Note: the PDK is modified. The flow below ran on IHP SG13G2 with a modified .lib file, in which the cells' delays, pin capacitances and power were randomly rescaled. The results are therefore not those of the original IHP SG13G2. The other PDK files (.lef, .gds, wire RC) are unchanged.

## src/rtl/line_mem_arbiter.sv

```systemverilog
// N-port arbiter between cache-line clients and the single cache-line memory adaptor port.
// Round-robin or fixed-priority selection; the grant is held until mem_resp, then one release bubble.
module line_mem_arbiter #(
    parameter int NUM_REQ   = 2,
    parameter int LINE_W    = 256,
    parameter int ADDR_W    = 32,
    parameter int OFFSET_W  = 5,
    parameter int PRIO_MODE = 0,
    localparam int ID_W     = (NUM_REQ > 1) ? $clog2(NUM_REQ) : 1
) (
    input  logic                       clk,
    input  logic                       rst,
    input  logic [NUM_REQ-1:0]         req_read,
    input  logic [NUM_REQ-1:0]         req_write,
    input  logic [NUM_REQ*ADDR_W-1:0]  req_addr,
    input  logic [NUM_REQ*LINE_W-1:0]  req_wdata,
    output logic [LINE_W-1:0]          req_rdata,
    output logic [NUM_REQ-1:0]         req_resp,
    output logic                       mem_read,
    output logic                       mem_write,
    output logic [ADDR_W-1:0]          mem_addr,
    output logic [LINE_W-1:0]          mem_wdata,
    input  logic [LINE_W-1:0]          mem_rdata,
    input  logic                       mem_resp,
    output logic [ID_W-1:0]            grant_id,
    output logic                       busy,
    output logic                       proto_err
);

    typedef enum logic [1:0] {IDLE, GRANT, RELEASE} state_e;

    state_e              state_q, state_d;
    logic [ID_W-1:0]     ptr_q, ptr_d;
    logic [ID_W-1:0]     gid_q, gid_d;
    logic                wr_q, wr_d;
    logic                perr_q, perr_d;
    logic [ADDR_W-1:0]   addr_q, addr_d;
    logic [LINE_W-1:0]   wdata_q, wdata_d;

    logic [NUM_REQ-1:0]  req_any;
    logic                lo_found, hi_found;
    logic [ID_W-1:0]     lo_id, hi_id, win_id;
    logic                win_rd, win_wr;
    logic [ADDR_W-1:0]   win_addr;
    logic [LINE_W-1:0]   win_wdata;

    assign req_any = req_read | req_write;

    // Round-robin as two scans: first requester above the pointer, else the lowest requester.
    always_comb begin
        lo_found = 1'b0;
        hi_found = 1'b0;
        lo_id    = '0;
        hi_id    = '0;
        for (int unsigned j = 0; j < NUM_REQ; j++) begin
            if (req_any[j] && !lo_found) begin
                lo_found = 1'b1;
                lo_id    = ID_W'(j);
            end
            if (req_any[j] && !hi_found && (j > 32'(ptr_q))) begin
                hi_found = 1'b1;
                hi_id    = ID_W'(j);
            end
        end
        if (PRIO_MODE == 1) win_id = lo_id;
        else                win_id = hi_found ? hi_id : lo_id;

        win_rd    = 1'b0;
        win_wr    = 1'b0;
        win_addr  = '0;
        win_wdata = '0;
        for (int unsigned j = 0; j < NUM_REQ; j++) begin
            if (ID_W'(j) == win_id) begin
                win_rd    = req_read[j];
                win_wr    = req_write[j];
                win_addr  = req_addr[j*ADDR_W +: ADDR_W];
                win_wdata = req_wdata[j*LINE_W +: LINE_W];
            end
        end
        win_addr[OFFSET_W-1:0] = '0;
    end

    always_comb begin
        state_d   = state_q;
        ptr_d     = ptr_q;
        gid_d     = gid_q;
        wr_d      = wr_q;
        perr_d    = perr_q;
        addr_d    = addr_q;
        wdata_d   = wdata_q;
        mem_read  = 1'b0;
        mem_write = 1'b0;
        req_resp  = '0;
        req_rdata = '0;
        busy      = (state_q != IDLE);

        case (state_q)
            IDLE: begin
                if (|req_any) begin
                    state_d = GRANT;
                    ptr_d   = win_id;
                    gid_d   = win_id;
                    wr_d    = win_wr;
                    addr_d  = win_addr;
                    wdata_d = win_wdata;
                    if (win_rd && win_wr) perr_d = 1'b1;
                end
            end
            GRANT: begin
                mem_read  = ~wr_q;
                mem_write = wr_q;
                if (mem_resp) begin
                    req_resp[gid_q] = 1'b1;
                    req_rdata       = mem_rdata;
                    state_d         = RELEASE;
                end
            end
            RELEASE: state_d = IDLE;
            default: state_d = IDLE;
        endcase
    end

    always_ff @(posedge clk or posedge rst) begin
        if (rst) begin
            state_q <= IDLE;
            ptr_q   <= ID_W'(NUM_REQ - 1);
            gid_q   <= '0;
            wr_q    <= 1'b0;
            perr_q  <= 1'b0;
            addr_q  <= '0;
            wdata_q <= '0;
        end else begin
            state_q <= state_d;
            ptr_q   <= ptr_d;
            gid_q   <= gid_d;
            wr_q    <= wr_d;
            perr_q  <= perr_d;
            addr_q  <= addr_d;
            wdata_q <= wdata_d;
        end
    end

    assign mem_addr  = addr_q;
    assign mem_wdata = wdata_q;
    assign grant_id  = gid_q;
    assign proto_err = perr_q;

endmodule

```

## config.mk

```make
export PLATFORM = ihp-sg13g2
export DESIGN_NAME = line_mem_arbiter
export DESIGN_NICKNAME = d
export VERILOG_FILES = /design/src/rtl/line_mem_arbiter.sv
export SDC_FILE = /design/constraint.sdc
export NUM_CORES = 1
export LEC_CHECK = 0
export ABC_AREA = 1
export BUFFER_PORTS_ARGS = -buffer_cell sg13g2_buf_4
export CAP_MARGIN = 20
export CORE_AREA = 20 20 450 453
export DETAILED_ROUTE_END_ITERATION = 16
export DIE_AREA = 0 0 470 473
export LIB_FILES = /design/modified/sg13g2_stdcell_typ_1p20V_25C.lib
export PLACE_DENSITY_LB_ADDON = 0.2
export SLEW_MARGIN = 5
export SYNTH_ARGS = -nofsm -noshare
export SYNTH_HDL_FRONTEND = slang
export SYNTH_SLANG_ARGS = --single-unit
```

## constraint.sdc

```tcl
create_clock -name clk -period 7.5 [get_ports clk]
set_input_delay 1.125 -clock clk [delete_from_list [all_inputs] [get_ports clk]]
set_output_delay 1.125 -clock clk [all_outputs]
set_load 0.01 [all_outputs]
```

## ihp-sg13g2_excerpts/config.mk

```make
# Excerpt of ihp-sg13g2/config.mk
# A value set with ?= is a default, which the design's own settings replace.
export DONT_USE_CELLS += \
sg13g2_lgcp_1 \
sg13g2_sighold \
sg13g2_slgcp_1 \
sg13g2_dfrbp_2
export IO_PLACER_V ?= Metal2
export IO_PLACER_H ?= Metal3
export MIN_ROUTING_LAYER    ?= Metal2
export MAX_ROUTING_LAYER    ?= Metal5
```

## ihp-sg13g2_excerpts/tech.lef

```lef
# Excerpt of ihp-sg13g2/lef/sg13g2_tech.lef
LAYER Metal2
  TYPE ROUTING ;
  DIRECTION VERTICAL ;
  PITCH 0.48 ;
  WIDTH 0.20 ;
END Metal2
LAYER Metal3
  TYPE ROUTING ;
  DIRECTION HORIZONTAL ;
  PITCH 0.42 ;
  WIDTH 0.20 ;
END Metal3
LAYER Metal4
  TYPE ROUTING ;
  DIRECTION VERTICAL ;
  PITCH 0.48 ;
  WIDTH 0.20 ;
END Metal4
LAYER Metal5
  TYPE ROUTING ;
  DIRECTION HORIZONTAL ;
  PITCH 0.42 ;
  WIDTH 0.20 ;
END Metal5
# Excerpt of ihp-sg13g2/lef/sg13g2_stdcell.lef
SITE CoreSite
  CLASS CORE ;
  SIZE 0.48 BY 3.78 ;
END CoreSite
```

## ihp-sg13g2_excerpts/setRC.tcl

```tcl
# Excerpt of ihp-sg13g2/setRC.tcl
# Resistance in kohm and capacitance in pF, per um of wire. Final timing uses extracted values instead.
set_layer_rc -layer Metal2 -resistance 2.53519E-03 -capacitance 1.69121E-04
set_layer_rc -layer Metal3 -resistance 1.54329E-03 -capacitance 1.82832E-04
set_layer_rc -layer Metal4 -resistance 6.31424E-04 -capacitance 1.66454E-04
set_layer_rc -layer Metal5 -resistance 6.84051E-04 -capacitance 8.57431E-05
set_wire_rc -signal -resistance 2.07259E-03 -capacitance 1.73072E-04
set_wire_rc -clock -resistance 2.48603E-03 -capacitance 1.44812E-04
```

## ihp-sg13g2_excerpts/modified/cells.lib

```liberty
/* Modified .lib (not the original IHP SG13G2 values) */
/* Excerpt of the modified library that the flow read. It holds, for a selection of cell families,
   the type with the most instances after synthesis of run 1. Some cells of the worst setup path
   after layout of run 1 are included. Some of that path's arcs have their delay table, with only
   the index points near the path's slews and loads. The other tables are samples, cut to their
   first index points. Other cells, attributes and tables are omitted. */
/* /design/modified/sg13g2_stdcell_typ_1p20V_25C.lib (modified) */
library (sg13g2_stdcell_typ_1p20V_25C) {
  delay_model : table_lookup;
  capacitive_load_unit (1,pf);
  leakage_power_unit : "1pW";
  time_unit : "1ns";
  voltage_unit : "1V";
  nom_voltage : 1.2;
  power_lut_template (POWER_7x7ds1) {
    variable_1 : input_transition_time;
    variable_2 : total_output_net_capacitance;
  }
  lu_table_template (TIMING_DELAY_7x7ds1) {
    variable_1 : input_net_transition;
    variable_2 : total_output_net_capacitance;
  }
  power_lut_template (passive_POWER_7x1ds1) {
    variable_1 : input_transition_time;
  }
  cell (sg13g2_a22oi_1) {
    area : 10.8486;
    cell_leakage_power : 168.027;
    pin (Y) {
      direction : "output";
      function : "!((A1*A2)+(B1*B2))";
      timing () {
        related_pin : "A1";
        timing_sense : negative_unate;
        timing_type : combinational;
        cell_rise (TIMING_DELAY_7x7ds1) {
          index_1 ("0.0186, 0.0966");
          index_2 ("0.001, 0.0234, 0.039");
          values ( \
            "0.0643496, 0.220804, 0.328132", \
            "0.0976133, 0.260439, 0.36821" \
          );
        }
      }
      internal_power () {
        related_pin : "B2";
        rise_power (POWER_7x7ds1) {
          index_1 ("0.0186, 0.0966, 0.174");
          index_2 ("0.001, 0.0234");
          values ( \
            "0.00301416, 0.00329878", \
            "0.00270571, 0.0030354", \
            "0.00276675, 0.00301279" \
          );
        }
      }
    }
    pin (A1) {
      direction : "input";
      capacitance : 0.00313465;
      rise_capacitance : 0.00311138;
      fall_capacitance : 0.00315792;
    }
    pin (A2) {
      direction : "input";
      capacitance : 0.00312665;
      rise_capacitance : 0.00317853;
      fall_capacitance : 0.00307477;
    }
    pin (B1) {
      direction : "input";
      capacitance : 0.00306825;
      rise_capacitance : 0.0032068;
      fall_capacitance : 0.00292971;
    }
    pin (B2) {
      direction : "input";
      capacitance : 0.00304554;
      rise_capacitance : 0.00310958;
      fall_capacitance : 0.00298152;
    }
  }
  cell (sg13g2_buf_1) {
    area : 7.2576;
    pin (X) {
      direction : "output";
      function : "A";
      timing () {
        related_pin : "A";
        timing_sense : positive_unate;
        timing_type : combinational;
        cell_rise (TIMING_DELAY_7x7ds1) {
          index_1 ("0.0186, 0.0966, 0.174, 0.3294");
          index_2 ("0.0234, 0.039, 0.0648");
          values ( \
            "0.140684, 0.193847, 0.281599", \
            "0.182058, 0.235307, 0.322922", \
            "0.20835, 0.261498, 0.34926", \
            "0.247299, 0.300347, 0.387712" \
          );
        }
      }
    }
    pin (A) {
      direction : "input";
      capacitance : 0.00282924;
      rise_capacitance : 0.00286591;
      fall_capacitance : 0.00279256;
    }
  }
  cell (sg13g2_buf_2) {
    area : 9.072;
    cell_leakage_power : 261.425;
    pin (X) {
      direction : "output";
      function : "A";
    }
    pin (A) {
      direction : "input";
      capacitance : 0.00327407;
      rise_capacitance : 0.00332875;
      fall_capacitance : 0.0032194;
    }
  }
  cell (sg13g2_buf_4) {
    area : 14.5152;
    pin (X) {
      direction : "output";
      function : "A";
      timing () {
        related_pin : "A";
        timing_sense : positive_unate;
        timing_type : combinational;
        cell_fall (TIMING_DELAY_7x7ds1) {
          index_1 ("0.0186, 0.0966");
          index_2 ("0.001, 0.0936, 0.156");
          values ( \
            "0.0761824, 0.154508, 0.197712", \
            "0.121811, 0.201367, 0.244762" \
          );
        }
      }
    }
    pin (A) {
      direction : "input";
      capacitance : 0.00462769;
      rise_capacitance : 0.004824;
      fall_capacitance : 0.00443139;
    }
  }
  cell (sg13g2_dfrbpq_1) {
    area : 48.9888;
    cell_leakage_power : 694.302;
    pin (Q) {
      direction : "output";
      function : "IQ";
      timing () {
        related_pin : "CLK";
        timing_sense : non_unate;
        timing_type : rising_edge;
        cell_rise (TIMING_DELAY_7x7ds1) {
          index_1 ("0.0186, 0.0966");
          index_2 ("0.001, 0.0234");
          values ( \
            "0.259478, 0.367783", \
            "0.321846, 0.431105" \
          );
        }
      }
    }
    pin (CLK) {
      direction : "input";
      capacitance : 0.00243732;
      rise_capacitance : 0.00261303;
      fall_capacitance : 0.00223232;
      internal_power () {
        rise_power (passive_POWER_7x1ds1) {
          index_1 ("0.0186, 0.0966, 0.174");
          values ( \
            "0.0151341, 0.0146049, 0.0146411" \
          );
        }
      }
    }
    pin (D) {
      direction : "input";
      capacitance : 0.00124927;
      rise_capacitance : 0.00124039;
      fall_capacitance : 0.00125815;
    }
    pin (RESET_B) {
      direction : "input";
      capacitance : 0.00447626;
      rise_capacitance : 0.004485;
      fall_capacitance : 0.00446897;
    }
    ff (IQ,IQN) {
      clear : "RESET_B'";
      clocked_on : "CLK";
      next_state : "D";
    }
  }
  cell (sg13g2_inv_1) {
    area : 5.4432;
    cell_leakage_power : 69.3035;
    pin (Y) {
      direction : "output";
      function : "!(A)";
      timing () {
        related_pin : "A";
        timing_sense : negative_unate;
        timing_type : combinational;
        cell_rise (TIMING_DELAY_7x7ds1) {
          index_1 ("0.0186, 0.0966");
          index_2 ("0.001, 0.0234");
          values ( \
            "0.0265285, 0.109517", \
            "0.0513851, 0.164319" \
          );
        }
      }
    }
    pin (A) {
      direction : "input";
      capacitance : 0.00318287;
      rise_capacitance : 0.00324031;
      fall_capacitance : 0.00312544;
    }
  }
  cell (sg13g2_inv_2) {
    area : 7.2576;
    pin (Y) {
      direction : "output";
      function : "!(A)";
      timing () {
        related_pin : "A";
        timing_sense : negative_unate;
        timing_type : combinational;
        cell_rise (TIMING_DELAY_7x7ds1) {
          index_1 ("0.0186, 0.0966");
          index_2 ("0.001, 0.0468");
          values ( \
            "0.0230675, 0.10875", \
            "0.0434259, 0.163464" \
          );
        }
      }
    }
    pin (A) {
      direction : "input";
      capacitance : 0.00629912;
      rise_capacitance : 0.0064118;
      fall_capacitance : 0.00618642;
    }
  }
  cell (sg13g2_nand2_1) {
    area : 7.2576;
    cell_leakage_power : 126.743;
    pin (Y) {
      direction : "output";
      function : "!(A*B)";
      timing () {
        related_pin : "A";
        timing_sense : negative_unate;
        timing_type : combinational;
        cell_rise (TIMING_DELAY_7x7ds1) {
          index_1 ("0.0186, 0.0966, 0.174");
          index_2 ("0.001, 0.0234");
          values ( \
            "0.0461175, 0.176326", \
            "0.0887224, 0.262911", \
            "0.109984, 0.331515" \
          );
        }
      }
      internal_power () {
        related_pin : "B";
        rise_power (POWER_7x7ds1) {
          index_1 ("0.0186, 0.0966, 0.174");
          index_2 ("0.001, 0.0234");
          values ( \
            "0.00237851, 0.00255841", \
            "0.00219249, 0.00239242", \
            "0.00233435, 0.00231723" \
          );
        }
      }
    }
    pin (A) {
      direction : "input";
      capacitance : 0.00265506;
      rise_capacitance : 0.00269343;
      fall_capacitance : 0.00261668;
    }
    pin (B) {
      direction : "input";
      capacitance : 0.00273987;
      rise_capacitance : 0.00284835;
      fall_capacitance : 0.00263138;
    }
  }
  cell (sg13g2_nor2_2) {
    area : 10.8864;
    pin (Y) {
      direction : "output";
      function : "!(A+B)";
      timing () {
        related_pin : "A";
        timing_sense : negative_unate;
        timing_type : combinational;
        cell_fall (TIMING_DELAY_7x7ds1) {
          index_1 ("0.0186, 0.0966");
          index_2 ("0.001, 0.0234");
          values ( \
            "0.0354672, 0.0762253", \
            "0.0733349, 0.137949" \
          );
        }
      }
    }
    pin (A) {
      direction : "input";
      capacitance : 0.00591939;
      rise_capacitance : 0.00587275;
      fall_capacitance : 0.00596602;
    }
    pin (B) {
      direction : "input";
      capacitance : 0.00571641;
      rise_capacitance : 0.00586614;
      fall_capacitance : 0.00556666;
    }
  }
  cell (sg13g2_nor2b_1) {
    area : 9.072;
    cell_leakage_power : 187.572;
    pin (Y) {
      direction : "output";
      function : "!(A+!B_N)";
    }
    pin (A) {
      direction : "input";
      capacitance : 0.00298195;
      rise_capacitance : 0.00305733;
      fall_capacitance : 0.00290657;
    }
    pin (B_N) {
      direction : "input";
      capacitance : 0.00231125;
      rise_capacitance : 0.00234205;
      fall_capacitance : 0.00228045;
    }
  }
  cell (sg13g2_tielo) {
    area : 7.2576;
    cell_leakage_power : 45.1214;
    pin (L_LO) {
      direction : "output";
      function : "0";
    }
  }
}
```

Results with the modified .lib:
Cells and area after synthesis of run 1, for the excerpt's cell types --
Cells by type:
- nand2_1 | number 416, total area 3019.2 µm²
- dfrbpq_1 | number 289, total area 14157.8 µm²
- a22oi_1 | number 283, total area 3070.2 µm²
- nor2b_1 | number 259, total area 2349.6 µm²
- buf_2 | number 63, total area 571.5 µm²
- buf_1 | number 29, total area 210.5 µm²
- inv_1 | number 15, total area 81.6 µm²
- buf_4 | number 3, total area 43.5 µm²
- nor2_2 | number 3, total area 32.7 µm²
- inv_2 | number 3, total area 21.8 µm²
- tielo | number 1, total area 7.3 µm²
- other types (8) | number 201, total area 2870.4 µm²
- total | number 1565, total area 26436.0 µm²

Slew, load and delay along the final worst setup path of run 1 --
Extracted parasitics: loads include the wires, and delays are computed at the effective capacitance, not at the whole load.
Launch: path kind in2out, arrival at the input port 1.1250 ns
Arc by arc:
- buf_4 | timing arc A -> X, edges fall -> fall, wire delay to the input 0.0004 ns, input transition 0.0009 ns, load 0.0052 pF, arc delay 0.0694 ns, arrival at the output 1.1948 ns
- inv_1 | timing arc A -> Y, edges fall -> rise, wire delay to the input 0.0001 ns, input transition 0.0229 ns, load 0.0110 pF, arc delay 0.0658 ns, arrival at the output 1.2607 ns
- nor2_2 | timing arc A -> Y, edges rise -> fall, wire delay to the input 0.0001 ns, input transition 0.0666 ns, load 0.0085 pF, arc delay 0.0774 ns, arrival at the output 1.3381 ns
- inv_2 | timing arc A -> Y, edges fall -> rise, wire delay to the input 0.0000 ns, input transition 0.0519 ns, load 0.0318 pF, arc delay 0.0988 ns, arrival at the output 1.4370 ns
- buf_2 | timing arc A -> X, edges rise -> rise, wire delay to the input 0.0003 ns, input transition 0.0977 ns, load 0.0355 pF, arc delay 0.1794 ns, arrival at the output 1.6168 ns
- buf_1 | timing arc A -> X, edges rise -> rise, wire delay to the input 0.0010 ns, input transition 0.1006 ns, load 0.0298 pF, arc delay 0.2048 ns, arrival at the output 1.8226 ns
- buf_1 | timing arc A -> X, edges rise -> rise, wire delay to the input 0.0008 ns, input transition 0.1554 ns, load 0.0244 pF, arc delay 0.2052 ns, arrival at the output 2.0286 ns
- buf_1 | timing arc A -> X, edges rise -> rise, wire delay to the input 0.0004 ns, input transition 0.1296 ns, load 0.0409 pF, arc delay 0.2523 ns, arrival at the output 2.2813 ns
- buf_1 | timing arc A -> X, edges rise -> rise, wire delay to the input 0.0010 ns, input transition 0.2097 ns, load 0.0259 pF, arc delay 0.2257 ns, arrival at the output 2.5080 ns
- buf_1 | timing arc A -> X, edges rise -> rise, wire delay to the input 0.0004 ns, input transition 0.1375 ns, load 0.0299 pF, arc delay 0.2178 ns, arrival at the output 2.7262 ns
- buf_1 | timing arc A -> X, edges rise -> rise, wire delay to the input 0.0004 ns, input transition 0.1561 ns, load 0.0367 pF, arc delay 0.2473 ns, arrival at the output 2.9739 ns
- nor2b_1 | timing arc A -> Y, edges rise -> fall, wire delay to the input 0.0008 ns, input transition 0.1896 ns, load 0.0084 pF, arc delay 0.1347 ns, arrival at the output 3.1094 ns
- buf_4 | timing arc A -> X, edges fall -> fall, wire delay to the input 0.0001 ns, input transition 0.0935 ns, load 0.0329 pF, arc delay 0.1469 ns, arrival at the output 3.2564 ns
At the end point: data arrival time 3.2576 ns, required time 6.3750 ns, slack 3.1174 ns

Results with the modified .lib:
==> results of run 1 <==
## where the power goes
part	internal, W	total (W)	switching, W
Sequential	0.00431	0.00462	0.000315
Clock	0.00117	0.00173	0.000555
Combinational	0.00194	0.00371	0.00177
## state kept, by name (all words and copies together) (netlist names)
name,count
state_q,2
wr_q,1
mem_addr,27
grant_id,1
proto_err,1
ptr_q,1
mem_wdata,256
## cell type report
cell class | count | area share
clock buffer | 50 | 0.0460
clock inverter | 1 | 0.000225
inverter | 18 | 0.00217
multi-input combinational | 1128 | 0.212
sequential | 289 | 0.292
tie | 5 | 0.000749
timing repair buffer | 1604 | 0.446
## worst min-delay path, delay by kind of cell (launching register included)
kind	cells	cell delay, ps
AO/OA/AOI/OAI	1	80
flip-flops	1	320
buffers and inverters	1	40
## routing by layer
metal	vias to the layer above	track usage
Metal3	197	0.175
Metal1	8516	-
Metal5	-	0
Metal2	8590	0.211
Metal4	6	0.000450
## path summary, 6_finish.rpt
| kind | from | end | slack (ps) | cells after the start |
|---|---|---|---|---|
| max in group asynchronous | rst | mem_addr[28]$_DFFE_PP0P_ | 4510 | 8 |
| min in group asynchronous | rst | mem_wdata[201]$_DFFE_PP0P_ | 1120 | 2 |
| setup reg to reg | state_q[1]$_DFFE_PP0P_ | mem_wdata[212]$_DFFE_PP0P_ | 4020 | 15 |
| setup / recovery | mem_resp | req_rdata[80] | 3120 | 13 |
| hold / removal | proto_err$_DFFE_PP0P_ | proto_err$_DFFE_PP0P_ | 490 | 2 |
| hold reg to reg | proto_err$_DFFE_PP0P_ | proto_err$_DFFE_PP0P_ | 490 | 2 |
## cell usage in the layout (no fill, tap or decap)
cell type	netlist	final
a21oi_2	3	3
nor2b_2	1	1
inv_2	3	4
buf_1	29	230
nor2b_1	259	259
dfrbpq_1	289	289
inv_1	15	14
buf_4	3	1374
nand2_1	416	416
tielo	1	5
nor2_1	4	4
buf_2	63	1
inv_4	0	1
nor3_2	1	1
nor2_2	3	3
a22oi_1	283	283
buf_16	12	49
nand2_2	150	150
a21oi_1	8	8
## logic make-up (layout without fill, tap and decap cells)
logic type,after synthesis,in the layout
AOI/OAI and AO/OA,294,294
buffers and inverters,147,1673
DFF,289,289
other,1,5
and+or+nand+nor,834,834
## per-stage QoR
| step | cell area [µm²] | instances |
|---|---|---|
| global route | 48400 | 3095 |
| detailed placement | 46200 | 3044 |
| floorplan | 26500 | 1569 |
| finish | 48400 | 3095 |
| global placement | 46200 | 3044 |
| CTS | 48400 | 3095 |
==> results.md, run 1 <==
* Most frequent cell after synthesis: nand2_1
* Antenna diodes at 0
* First-pass DRT Iterations at 4
* Uppermost layer routed: Metal5
* PnR worst setup slack at 3120 ps
* Tot Pwr at 0.0101 W
* Clock transition at path regs at 30 ps
* Vias in the first global route at 19,000
* Multiplexer share of the synthesized area at 0
* Detailed Place HPWL at 155 mm
* Outcome: completed
* Max Slew Vio Count at 0
* Min Hold Slack at 492 ps
* CP Capture Type: output port
* Placer Congestion at 0.681
* Fill cells at ~13,000
* Layout area overhead at 83.2%
* Netlist cell types at 19
* Via-to-Cell Ratio at 5.59
* # H-tree levels at 3
* Pins over their fanout limit at 0
* Worst Path Max Fanout at 8
* Worst path slowest cell: buf_1
* Routed Metal2 length at approximately 84 mm
* P per Cell Area at 208 nW/µm²
* Area of the multi-input gates at around 10,000 µm²
* Final setup fails at 0
* Area leader, netlist: dfrbpq_1
* First-pass GRT wire length at 217 mm
* Overall routing resource usage at 0.0961
* Yosys reg bits at 289
* Drt wl/cell at 55.7 µm
* Largest net degree at the start of global routing at 9
* Setup TNS at 0 ps
* Largest family of logic cells by synthesized area: simple AND/OR/NAND/NOR gates
* Critical path type: in -> out
* Largest stage delay, worst path at 250 ps
* Final Skew at 8.85 ps
* Buf/Inv on CP at 11
* Via count at 17,300
* Clock sink count at 289
* Top cell by count, worst path: buf_1
* Die H at 473 µm
* CTS tree: built
* Share of the yosys chip area belonging to registers at 0.536
* IO Count at approximately 1,400
* Tmin final at approximately 4400 ps
* CTS Root Cell: buf_16
* Simple-gate share of the synthesized area at 0.268
* Post-synth top cells: nand2_1, dfrbpq_1, a22oi_1
* Antenna violations before repair at 0
* Number of port buffers at 1,374
* Tightest Hold Check Type: reg -> reg
* Fmax at 228 MHz
* Core ar. at 183,000 µm²
* Die span in x at between 400 and 500 µm
* Syn Area/Cell at around 17 µm²
* Max VDD drop at 7920 µV
* Pre-CTS setup slack at 3030 ps
* Post-synthesis xor/xnor area fraction at 0
* Synth top area cells: dfrbpq_1, a22oi_1, nand2_1
* # DRC at 0
* Synth Flop Type: dfrbpq_1
* Starting Density at 0.144
* Max Cap Viol at 0
* CP Launch Type: input pin
* Post-CTS Resized at 0
* Row count at 113
* DR iter-0 viols at 883
* Share of layout cells above drive strength 1 at 0.513
* Clock Latency Late Sink at around 380 ps
* Slew HR at 0.836
* Metal3 wire length at 86.5 mm
* CP delay by family, top: buffers and inverters
* Fin util at 0.264
* Area share of the largest cell type after synthesis at 0.536
* Critical Path, Cell by Cell: buf_4 -> inv_1 -> nor2_2 -> inv_2 -> buf_2 -> buf_1 -> buf_1 -> buf_1 -> buf_1 -> buf_1 -> buf_1 -> nor2b_1 -> buf_4
* Synth warn at 1
* Pleak at between 7000 and 8000 nW
* Post CTS Setup Buffer Count at 0
* Syn Inst Count at about 1,600
* Clock Path Buffers at 3
* RSZ-0062 raised after global routing: no
* Post-route ant nets at 0
* Total Wirelength at 172 mm
* Final hold violation count at 0
* Mapped Area at 26,400 µm²
* Num CTS Buffers at between 40 and 50
* Well tap count at 0
* Final worst path period share at 0.584
* DR WL Metal4 at between 1.5 and 2 mm
* Total grt overflow at 0
* Crit path DAT at 3260 ps
* Post-CTS Hold Buffers at 0
* Compound-Gate Fraction of Synth Area at 0.121
* Layout Nets at 3,931
* Total Die Area at 222,000 µm²
* Storage cell area at 14,200 µm²
* Worst-Margin Slew at 411 ps
* Required @ worst endpoint at approximately 6400 ps
No activity file was read; power rests on OpenSTA's default activity.
==> inputs of run 2 (changes only) <==
--- a/config.mk
+++ b/config.mk
@@ -8,9 +8,9 @@
 export ABC_AREA = 1
 export BUFFER_PORTS_ARGS = -buffer_cell sg13g2_buf_4
 export CAP_MARGIN = 20
-export CORE_AREA = 20 20 450 453
+export CORE_AREA = 20 20 459 462
 export DETAILED_ROUTE_END_ITERATION = 16
-export DIE_AREA = 0 0 470 473
+export DIE_AREA = 0 0 479 482
 export LIB_FILES = /design/modified/sg13g2_stdcell_typ_1p20V_25C.lib
 export PLACE_DENSITY_LB_ADDON = 0.2
 export SLEW_MARGIN = 5
==> constraint.sdc (replaced) <==
create_clock -name clk -period 4.5 [get_ports clk]
set_input_delay 0.675 -clock clk [delete_from_list [all_inputs] [get_ports clk]]
set_output_delay 0.675 -clock clk [all_outputs]
set_load 0.01 [all_outputs]
Results with the modified .lib:
==> run 2 against run 1 <==
Effect of this change: clock skew is essentially flat; final cell count grew 0.48%; setup slack lost 1900 ps; via count grew 0.18%; total power grew 67%; sequential power grew 67%; register-to-register slack lost 2200 ps; sequential share of layout area shrank 0.18 points; critical path type is now reg -> out; critical endpoint is now req_rdata[98]; core utilization shrank 1.1 points; largest cell class unchanged; combinational power grew 69%; clock power grew 66%; critical path depth shrank 2.
==> results.md, run 2 (same netlist as run 1, synthesis figures left out) <==
* Outcome: completed (unchanged)
* Total grt overflow at 0 (unchanged)
* Setup TNS at 0 ps (unchanged)
* Final worst path period share at 0.732
* Total Die Area at 231,000 µm² (was 222,000 µm²)
* Worst Path Max Fanout at 8 (unchanged)
* Detailed Place HPWL at 158 mm (was 155 mm)
* Share of layout cells above drive strength 1 at 0.517 (was 0.513)
* Uppermost layer routed: Metal5 (unchanged)
* Core ar. at 192,000 µm² (was 183,000 µm²)
* Placer Congestion at 0.687 (was 0.681)
* Starting Density at 0.137 (was 0.144)
* Largest net degree at the start of global routing at 9 (unchanged)
* Max Cap Viol at 0 (unchanged)
* DR iter-0 viols at 894 (was 883)
* Clock Path Buffers at 3 (unchanged)
* Number of port buffers at 1,374 (unchanged)
* Worst-Margin Slew at 990 ps (was 411 ps)
* Clock Latency Late Sink at 380 ps (about the same)
* Via count at 17,300 (about the same)
* First-pass GRT wire length at 217 mm (about the same)
* Clock transition at path regs at 30 ps (about the same)
* Tot Pwr at 0.0168 W (was 0.0101 W)
* Max Slew Vio Count at 0 (unchanged)
* Final setup fails at 0 (unchanged)
* Final hold violation count at 0 (unchanged)
* Post-route ant nets at 0 (unchanged)
* Overall routing resource usage at 0.0931 (was 0.0961)
* Pins over their fanout limit at 0 (unchanged)
* Max VDD drop at 6870 µV (was 7920 µV)
* Slew HR at 0.605 (was 0.836)
* Layout Nets at 3,946 (was 3,931)
* Die span in x at 479 µm (was 470 µm)
* Vias in the first global route at 19,200 (was 19,000)
* Well tap count at 0 (unchanged)
* Antenna diodes at 0 (unchanged)
* CTS tree: built (unchanged)
* Final Skew at 9.11 ps (was 8.85 ps)
* First-pass DRT Iterations at 5 (was 4)
* Most common cell after layout, fill and taps aside: buf_4 (unchanged)
* Fmax at between 300 and 400 MHz
* Via-to-Cell Ratio at 5.58 (was 5.59)
* IO Count at 1,390 (unchanged)
* # H-tree levels at 3 (unchanged)
* Num CTS Buffers at 46 (unchanged)
* Post CTS Setup Buffer Count at 0 (unchanged)
* Required @ worst endpoint at 3830 ps (was 6380 ps)
* CTS Root Cell: buf_16 (unchanged)
* Total Wirelength at 174 mm (was 172 mm)
* Die H at 482 µm (was 473 µm)
* DR WL Metal4 at 1.19 mm (was 1.79 mm)
* Antenna violations before repair at 4 (was 0)
* Clock sink count at 289 (unchanged)
* Area of the multi-input gates at 10,300 µm² (unchanged)
* Number of flip-flops in the largest register at 256 (unchanged)
* Storage cell area at 14,200 µm² (unchanged)
* Most frequent cells in the layout: buf_4, nand2_1, dfrbpq_1 (unchanged)
* Post-CTS Hold Buffers at 0 (unchanged)
* Crit path DAT at 2620 ps (was 3260 ps)
* P per Cell Area at 345 nW/µm² (was 208 nW/µm²)
* Fin util at 0.253 (was 0.264)
* Post-CTS Resized at 0 (unchanged)
* Critical path type: reg -> out (was in -> out)
* Tightest Hold Check Type: reg -> reg (unchanged)
* Routed Metal2 length at 84.9 mm (was 83.8 mm)
* Layout area overhead at 84.3% (was 83.2%)
* Pleak at 7900 nW (was 7460 nW)
* CP Capture Type: output port (unchanged)
* CP Launch Type: register (was input pin)
* Drt wl/cell at 56.0 µm (was 55.7 µm)
* Metal3 wire length at 87.8 mm (was 86.5 mm)
* # DRC at 0 (unchanged)
* RSZ-0062 raised after global routing: no (unchanged)
* Tmin final at ~3300 ps
* Fill cells at 13,300 (was 12,700)
* Row count at 116 (was 113)
[run 2: critical path, stage by stage (launching register included)]
cell	delay, ps
dfrbpq_1	310
nor2b_2	190
inv_1	110
nor2_2	120
inv_2	160
buf_1	210
buf_2	190
buf_1	200
buf_2	200
buf_1	200
nor2b_1	170
buf_4	170
[run 2: where the power goes]
part	switching, W	internal (W)
combinational	0.00295	0.00332
clock	0.000911	0.00195
sequential	0.000519	0.00718
[run 2: worst paths after layout]
check	from	end	slack [ps]	depth (start not counted)
min	proto_err$_DFFE_PP0P_	proto_err$_DFFE_PP0P_	480	2
min in group asynchronous	rst	mem_wdata[111]$_DFFE_PP0P_	920	3
min reg2reg	proto_err$_DFFE_PP0P_	proto_err$_DFFE_PP0P_	480	2
max reg2reg	state_q[1]$_DFFE_PP0P_	mem_wdata[113]$_DFFE_PP0P_	1820	11
max in group asynchronous	rst	mem_wdata[49]$_DFFE_PP0P_	2510	6
max	state_q[0]$_DFFE_PP0P_	req_rdata[98]	1210	11
[run 2: metal layers]
layer | GRT usage | up-vias
Metal1 | - | 8561
Metal2 | 0.203 | 8577
Metal3 | 0.171 | 190
Metal4 | 0.000163 | 12
Metal5 | 0 | -
[run 2: final cells by class]
type,count,area share
timing repair buffer,1619,0.450
sequential,289,0.290
tie,5,0.000744
inverter,18,0.00216
multi-input combinational,1128,0.211
clock buffer,50,0.0457
clock inverter,1,0.000223
[run 2: per-stage QoR]
step | setup WS [ps] | hold WS, ps | area [µm²] | std cells
2_1_floorplan | 376 | 460 | 26500 | 1569
5_1_grt | 852 | 473 | 48800 | 3110
3_3_place_gp | 1300 | 482 | 46500 | 3059
4_1_cts | 1100 | 459 | 48800 | 3110
6_report | 1210 | 481 | 48800 | 3110
3_5_place_dp | 1320 | 475 | 46500 | 3059
==> inputs of run 3 (changes only) <==
--- a/config.mk
+++ b/config.mk
@@ -5,7 +5,7 @@
 export SDC_FILE = /design/constraint.sdc
 export NUM_CORES = 1
 export LEC_CHECK = 0
-export ABC_AREA = 1
+export ABC_AREA = 0
 export BUFFER_PORTS_ARGS = -buffer_cell sg13g2_buf_4
 export CAP_MARGIN = 20
 export CORE_AREA = 20 20 459 462
==> constraint.sdc (replaced) <==
create_clock -name clk -period 3.1 [get_ports clk]
set_input_delay 0.465 -clock clk [delete_from_list [all_inputs] [get_ports clk]]
set_output_delay 0.465 -clock clk [all_outputs]
set_load 0.01 [all_outputs]
Results with the modified .lib:
==> run 3 against run 2 <==
Effect of this change: sequential share of layout area fell by 0.83 points; final cell count rose by 0.77%; synthesized cell count fell by 0.26%; synthesized area rose by 6.1%; first-iteration DRC count rose by 31%; cell area rose by 2.9%; global-route usage fell by 0.061 points; routed wire length fell by 0.64%; clock skew rose by 2.2 ps; register-to-register slack got worse by 1200 ps; largest cell class unchanged.
==> results.md, run 3 <==
* Outcome: completed (unchanged)
* Post-CTS Resized at 0 (unchanged)
* Crit path DAT at 2420 ps (was 2620 ps)
* Detailed Place HPWL at 158 mm (about the same)
* Clock sink count at 289 (unchanged)
* CTS Root Cell: buf_16 (unchanged)
* Netlist cell types at 25 (was 19)
* Die span in x at 479 µm (unchanged)
* R2r endpoint: mem_wdata[49]$_DFFE_PP0P_ (was mem_wdata[113]$_DFFE_PP0P_)
* Most common cell after layout, fill and taps aside: buf_4 (unchanged)
* Placed inst area at 47,900 µm² (was 46,500 µm²)
* R2r setup slk at 600 ps (was 1820 ps)
* CP Capture Type: output port (unchanged)
* Tightest Hold Check Type: in -> reg (was reg -> reg)
* Critical path type: reg -> out (unchanged)
* Antenna diodes at 0 (unchanged)
* Overall routing resource usage at 0.0925 (was 0.0931)
* Cells on worst reg2reg path at 10 (was 11)
* Antenna violations before repair at 5 (was 4)
* Via count at 17,800 (was 17,300)
* # H-tree levels at 3 (unchanged)
* Fin area at 50,200 µm² (was 48,800 µm²)
* Pins over their fanout limit at 0 (unchanged)
* Number of port buffers at 1,374 (unchanged)
* Worst setup path start: state_q[0]$_DFFE_PP0P_ (unchanged)
* Layout area overhead at 78.7% (was 84.3%)
* Post-CTS Hold Buffers at 0 (unchanged)
* Final Skew at 11.3 ps (was 9.11 ps)
* Clock Path Buffers at 3 (unchanged)
* Clock power share at 0.161 (was 0.170)
* Syn Area/Cell at 18.0 µm² (was 16.9 µm²)
* Slew HR at 0.775 (was 0.605)
* Share of layout cells above drive strength 1 at 0.612 (was 0.517)
* First-pass DRT Iterations at 5 (unchanged)
* Vias in the first global route at 18,600 (was 19,200)
* Final setup fails at 0 (unchanged)
* Hold EP: state_q[0]$_DFFE_PP0P_ (was proto_err$_DFFE_PP0P_)
* Largest net degree at the start of global routing at 9 (unchanged)
* Cell count after placement at 3,083 (was 3,059)
* Drt wl/cell at 55.2 µm (was 56.0 µm)
* Area share of the largest cell type after synthesis at 0.505 (was 0.536)
* Share of the yosys chip area belonging to registers at 0.505 (was 0.536)
* Synth warn at 1 (unchanged)
* Post CTS Setup Buffer Count at 0 (unchanged)
* Via-to-Cell Ratio at 5.68 (was 5.58)
* Pre-CTS setup slack at 233 ps (was 1320 ps)
* Max Slew Vio Count at 0 (unchanged)
* Number of flip-flops in the largest register at 256 (unchanged)
* Worst-Margin Slew at 565 ps (was 990 ps)
* Mapped Area at 28,100 µm² (was 26,400 µm²)
* Synth Flop Type: dfrbpq_1 (unchanged)
* Syn Inst Count at 1,561 (was 1,565)
* Total Die Area at 231,000 µm² (unchanged)
* CP Launch Type: register (unchanged)
* Non-filler instance count after layout at 3,134 (was 3,110)
* Most frequent cells in the layout: buf_4, nand2_2, dfrbpq_1 (was buf_4, nand2_1, dfrbpq_1)
* Pleak at 7870 nW (was 7900 nW)
* Final hold violation count at 0 (unchanged)
* Core ar. at 192,000 µm² (unchanged)
* Layout Nets at 3,970 (was 3,946)
* Net Sw Frac at 0.273 (was 0.260)
* Switching power at 0.00701 W (was 0.00438 W)
* Post-synth top cells: nand2_2, dfrbpq_1, a22oi_1 (was nand2_1, dfrbpq_1, a22oi_1)
* Worst Path Max Fanout at 8 (unchanged)
* Final worst path period share at 0.931
* Clock transition at path regs at 30 ps (about the same)
* Max VDD drop at 8630 µV (was 6870 µV)
* Post-route ant nets at 0 (unchanged)
* Yosys reg bits at 289 (unchanged)
* Required @ worst endpoint at 2630 ps (was 3830 ps)
* Die H at 482 µm (unchanged)
* DR iter-0 viols at 1,171 (was 894)
* Hold path depth at 2 (unchanged)
* Min Hold Slack at 338 ps (was 481 ps)
* Well tap count at 0 (unchanged)
* Worst R2R Start: state_q[0]$_DFFE_PP0P_ (was state_q[1]$_DFFE_PP0P_)
* # DRC at 0 (unchanged)
* Internal at 0.0187 W (was 0.0125 W)
* Total grt overflow at 0 (unchanged)
* Placer Congestion at 0.718 (was 0.687)
* Most frequent cell after synthesis: nand2_2 (was nand2_1)
* Hold Crit Start: mem_resp (was proto_err$_DFFE_PP0P_)
* Sequential power share at 0.438 (was 0.457)
* CTS tree: built (unchanged)
* Clock Latency Late Sink at 380 ps (about the same)
* Total Wirelength at 173 mm (was 174 mm)
* Row count at 116 (unchanged)
* Starting Density at 0.146 (was 0.137)
* Area leader, netlist: dfrbpq_1 (unchanged)
* Combinational power share at 0.401 (was 0.372)
* P per Cell Area at 512 nW/µm² (was 345 nW/µm²)
* PnR worst setup slack at 214 ps (was 1210 ps)
* Num CTS Buffers at 46 (unchanged)
* First-pass GRT wire length at 216 mm (was 217 mm)
* Fmax at 346 MHz
* IO Count at 1,390 (unchanged)
* Tmin final at 2890 ps
* Synth top area cells: dfrbpq_1, nand2_2, a22oi_1 (was dfrbpq_1, a22oi_1, nand2_1)
* Max Cap Viol at 0 (unchanged)
## run 3: changes by cell type after synthesis, sizes merged, moves of 2 or more
| cell | before | now |
|---|---|---|
| and3 | 0 | 2 |
| o21ai | 0 | 6 |
| nand2b | 0 | 2 |
| and2 | 0 | 259 |
| nor2b | 260 | 3 |
| buf | 129 | 131 |
| a21oi | 11 | 3 |
| inv | 18 | 5 |
| nor2 | 7 | 3 |
| nand2 | 566 | 569 |
| or2 | 0 | 2 |
## run 3: cells by family (layout without fill, tap and decap cells)
family	Yosys count	after routing	share of synthesized area
buffers and inverters	136	1705	0.0897
and+or+nand+nor	841	841	0.292
other	1	5	0.000259
DFF	289	289	0.505
AOI/OAI and AO/OA	294	294	0.113
## run 3: area by class of cell
| type | instances | area, µm² |
|---|---|---|
| Fill cell | 13200 | 142000 |
| Timing Repair Buffer | 1649 | 22300 |
| Sequential cell | 289 | 14200 |
| Multi-Input combinational cell | 1135 | 11400 |
| Clock buffer | 50 | 2230 |
| Tie cell | 5 | 36.3 |
| Inverter | 5 | 34.5 |
| Clock inverter | 1 | 10.9 |
## run 3: worst max-delay path by stage
stage,endpoint,slack [ps],cells past startpoint
floorplan,grant_id$_DFFE_PP0P_,690,1
global placement,mem_wdata[198]$_DFFE_PP0P_,320,8
detailed placement,mem_wdata[48]$_DFFE_PP0P_,230,10
CTS,req_rdata[207],80,8
global route,req_rdata[207],-20,8
finish,req_rdata[215],210,8
## run 3: through the flow
step | util | total power (W) | TNS (ps)
after CTS | 0.261 | 0.0260 | 0
after detailed placement | 0.249 | 0.0218 | 0
after global routing | 0.261 | 0.0268 | -48.5
final | 0.261 | 0.0257 | 0
after global placement | 0.249 | 0.0218 | 0
after floorplan | - | 0.0162 | 0
## run 3: power by group through the flow
| stage | Sequential (W) | Combinational, W | Clock, W |
|---|---|---|---|
| after floorplan | 0.0114 | 0.00478 | 0 |
| after global placement | 0.0113 | 0.0105 | 0 |
| after detailed placement | 0.0113 | 0.0105 | 0 |
| after CTS | 0.0113 | 0.0105 | 0.00420 |
| after global routing | 0.0114 | 0.0111 | 0.00434 |
| final | 0.0112 | 0.0103 | 0.00413 |
## run 3: layer usage
layer,vias up,GRT usage,routed length (µm)
Metal1,8616,-,-
Metal5,-,0,126
Metal2,8744,0.231,92900
Metal3,408,0.140,72800
Metal4,28,0.00995,7190
## run 3: critical path, stage by stage, from the launching register on
cell      delay, ps
dfrbpq_1        330
nor2b_1         230
and2_2          290
buf_4           210
buf_2           190
buf_1           250
buf_1           240
and2_1          190
buf_4           130
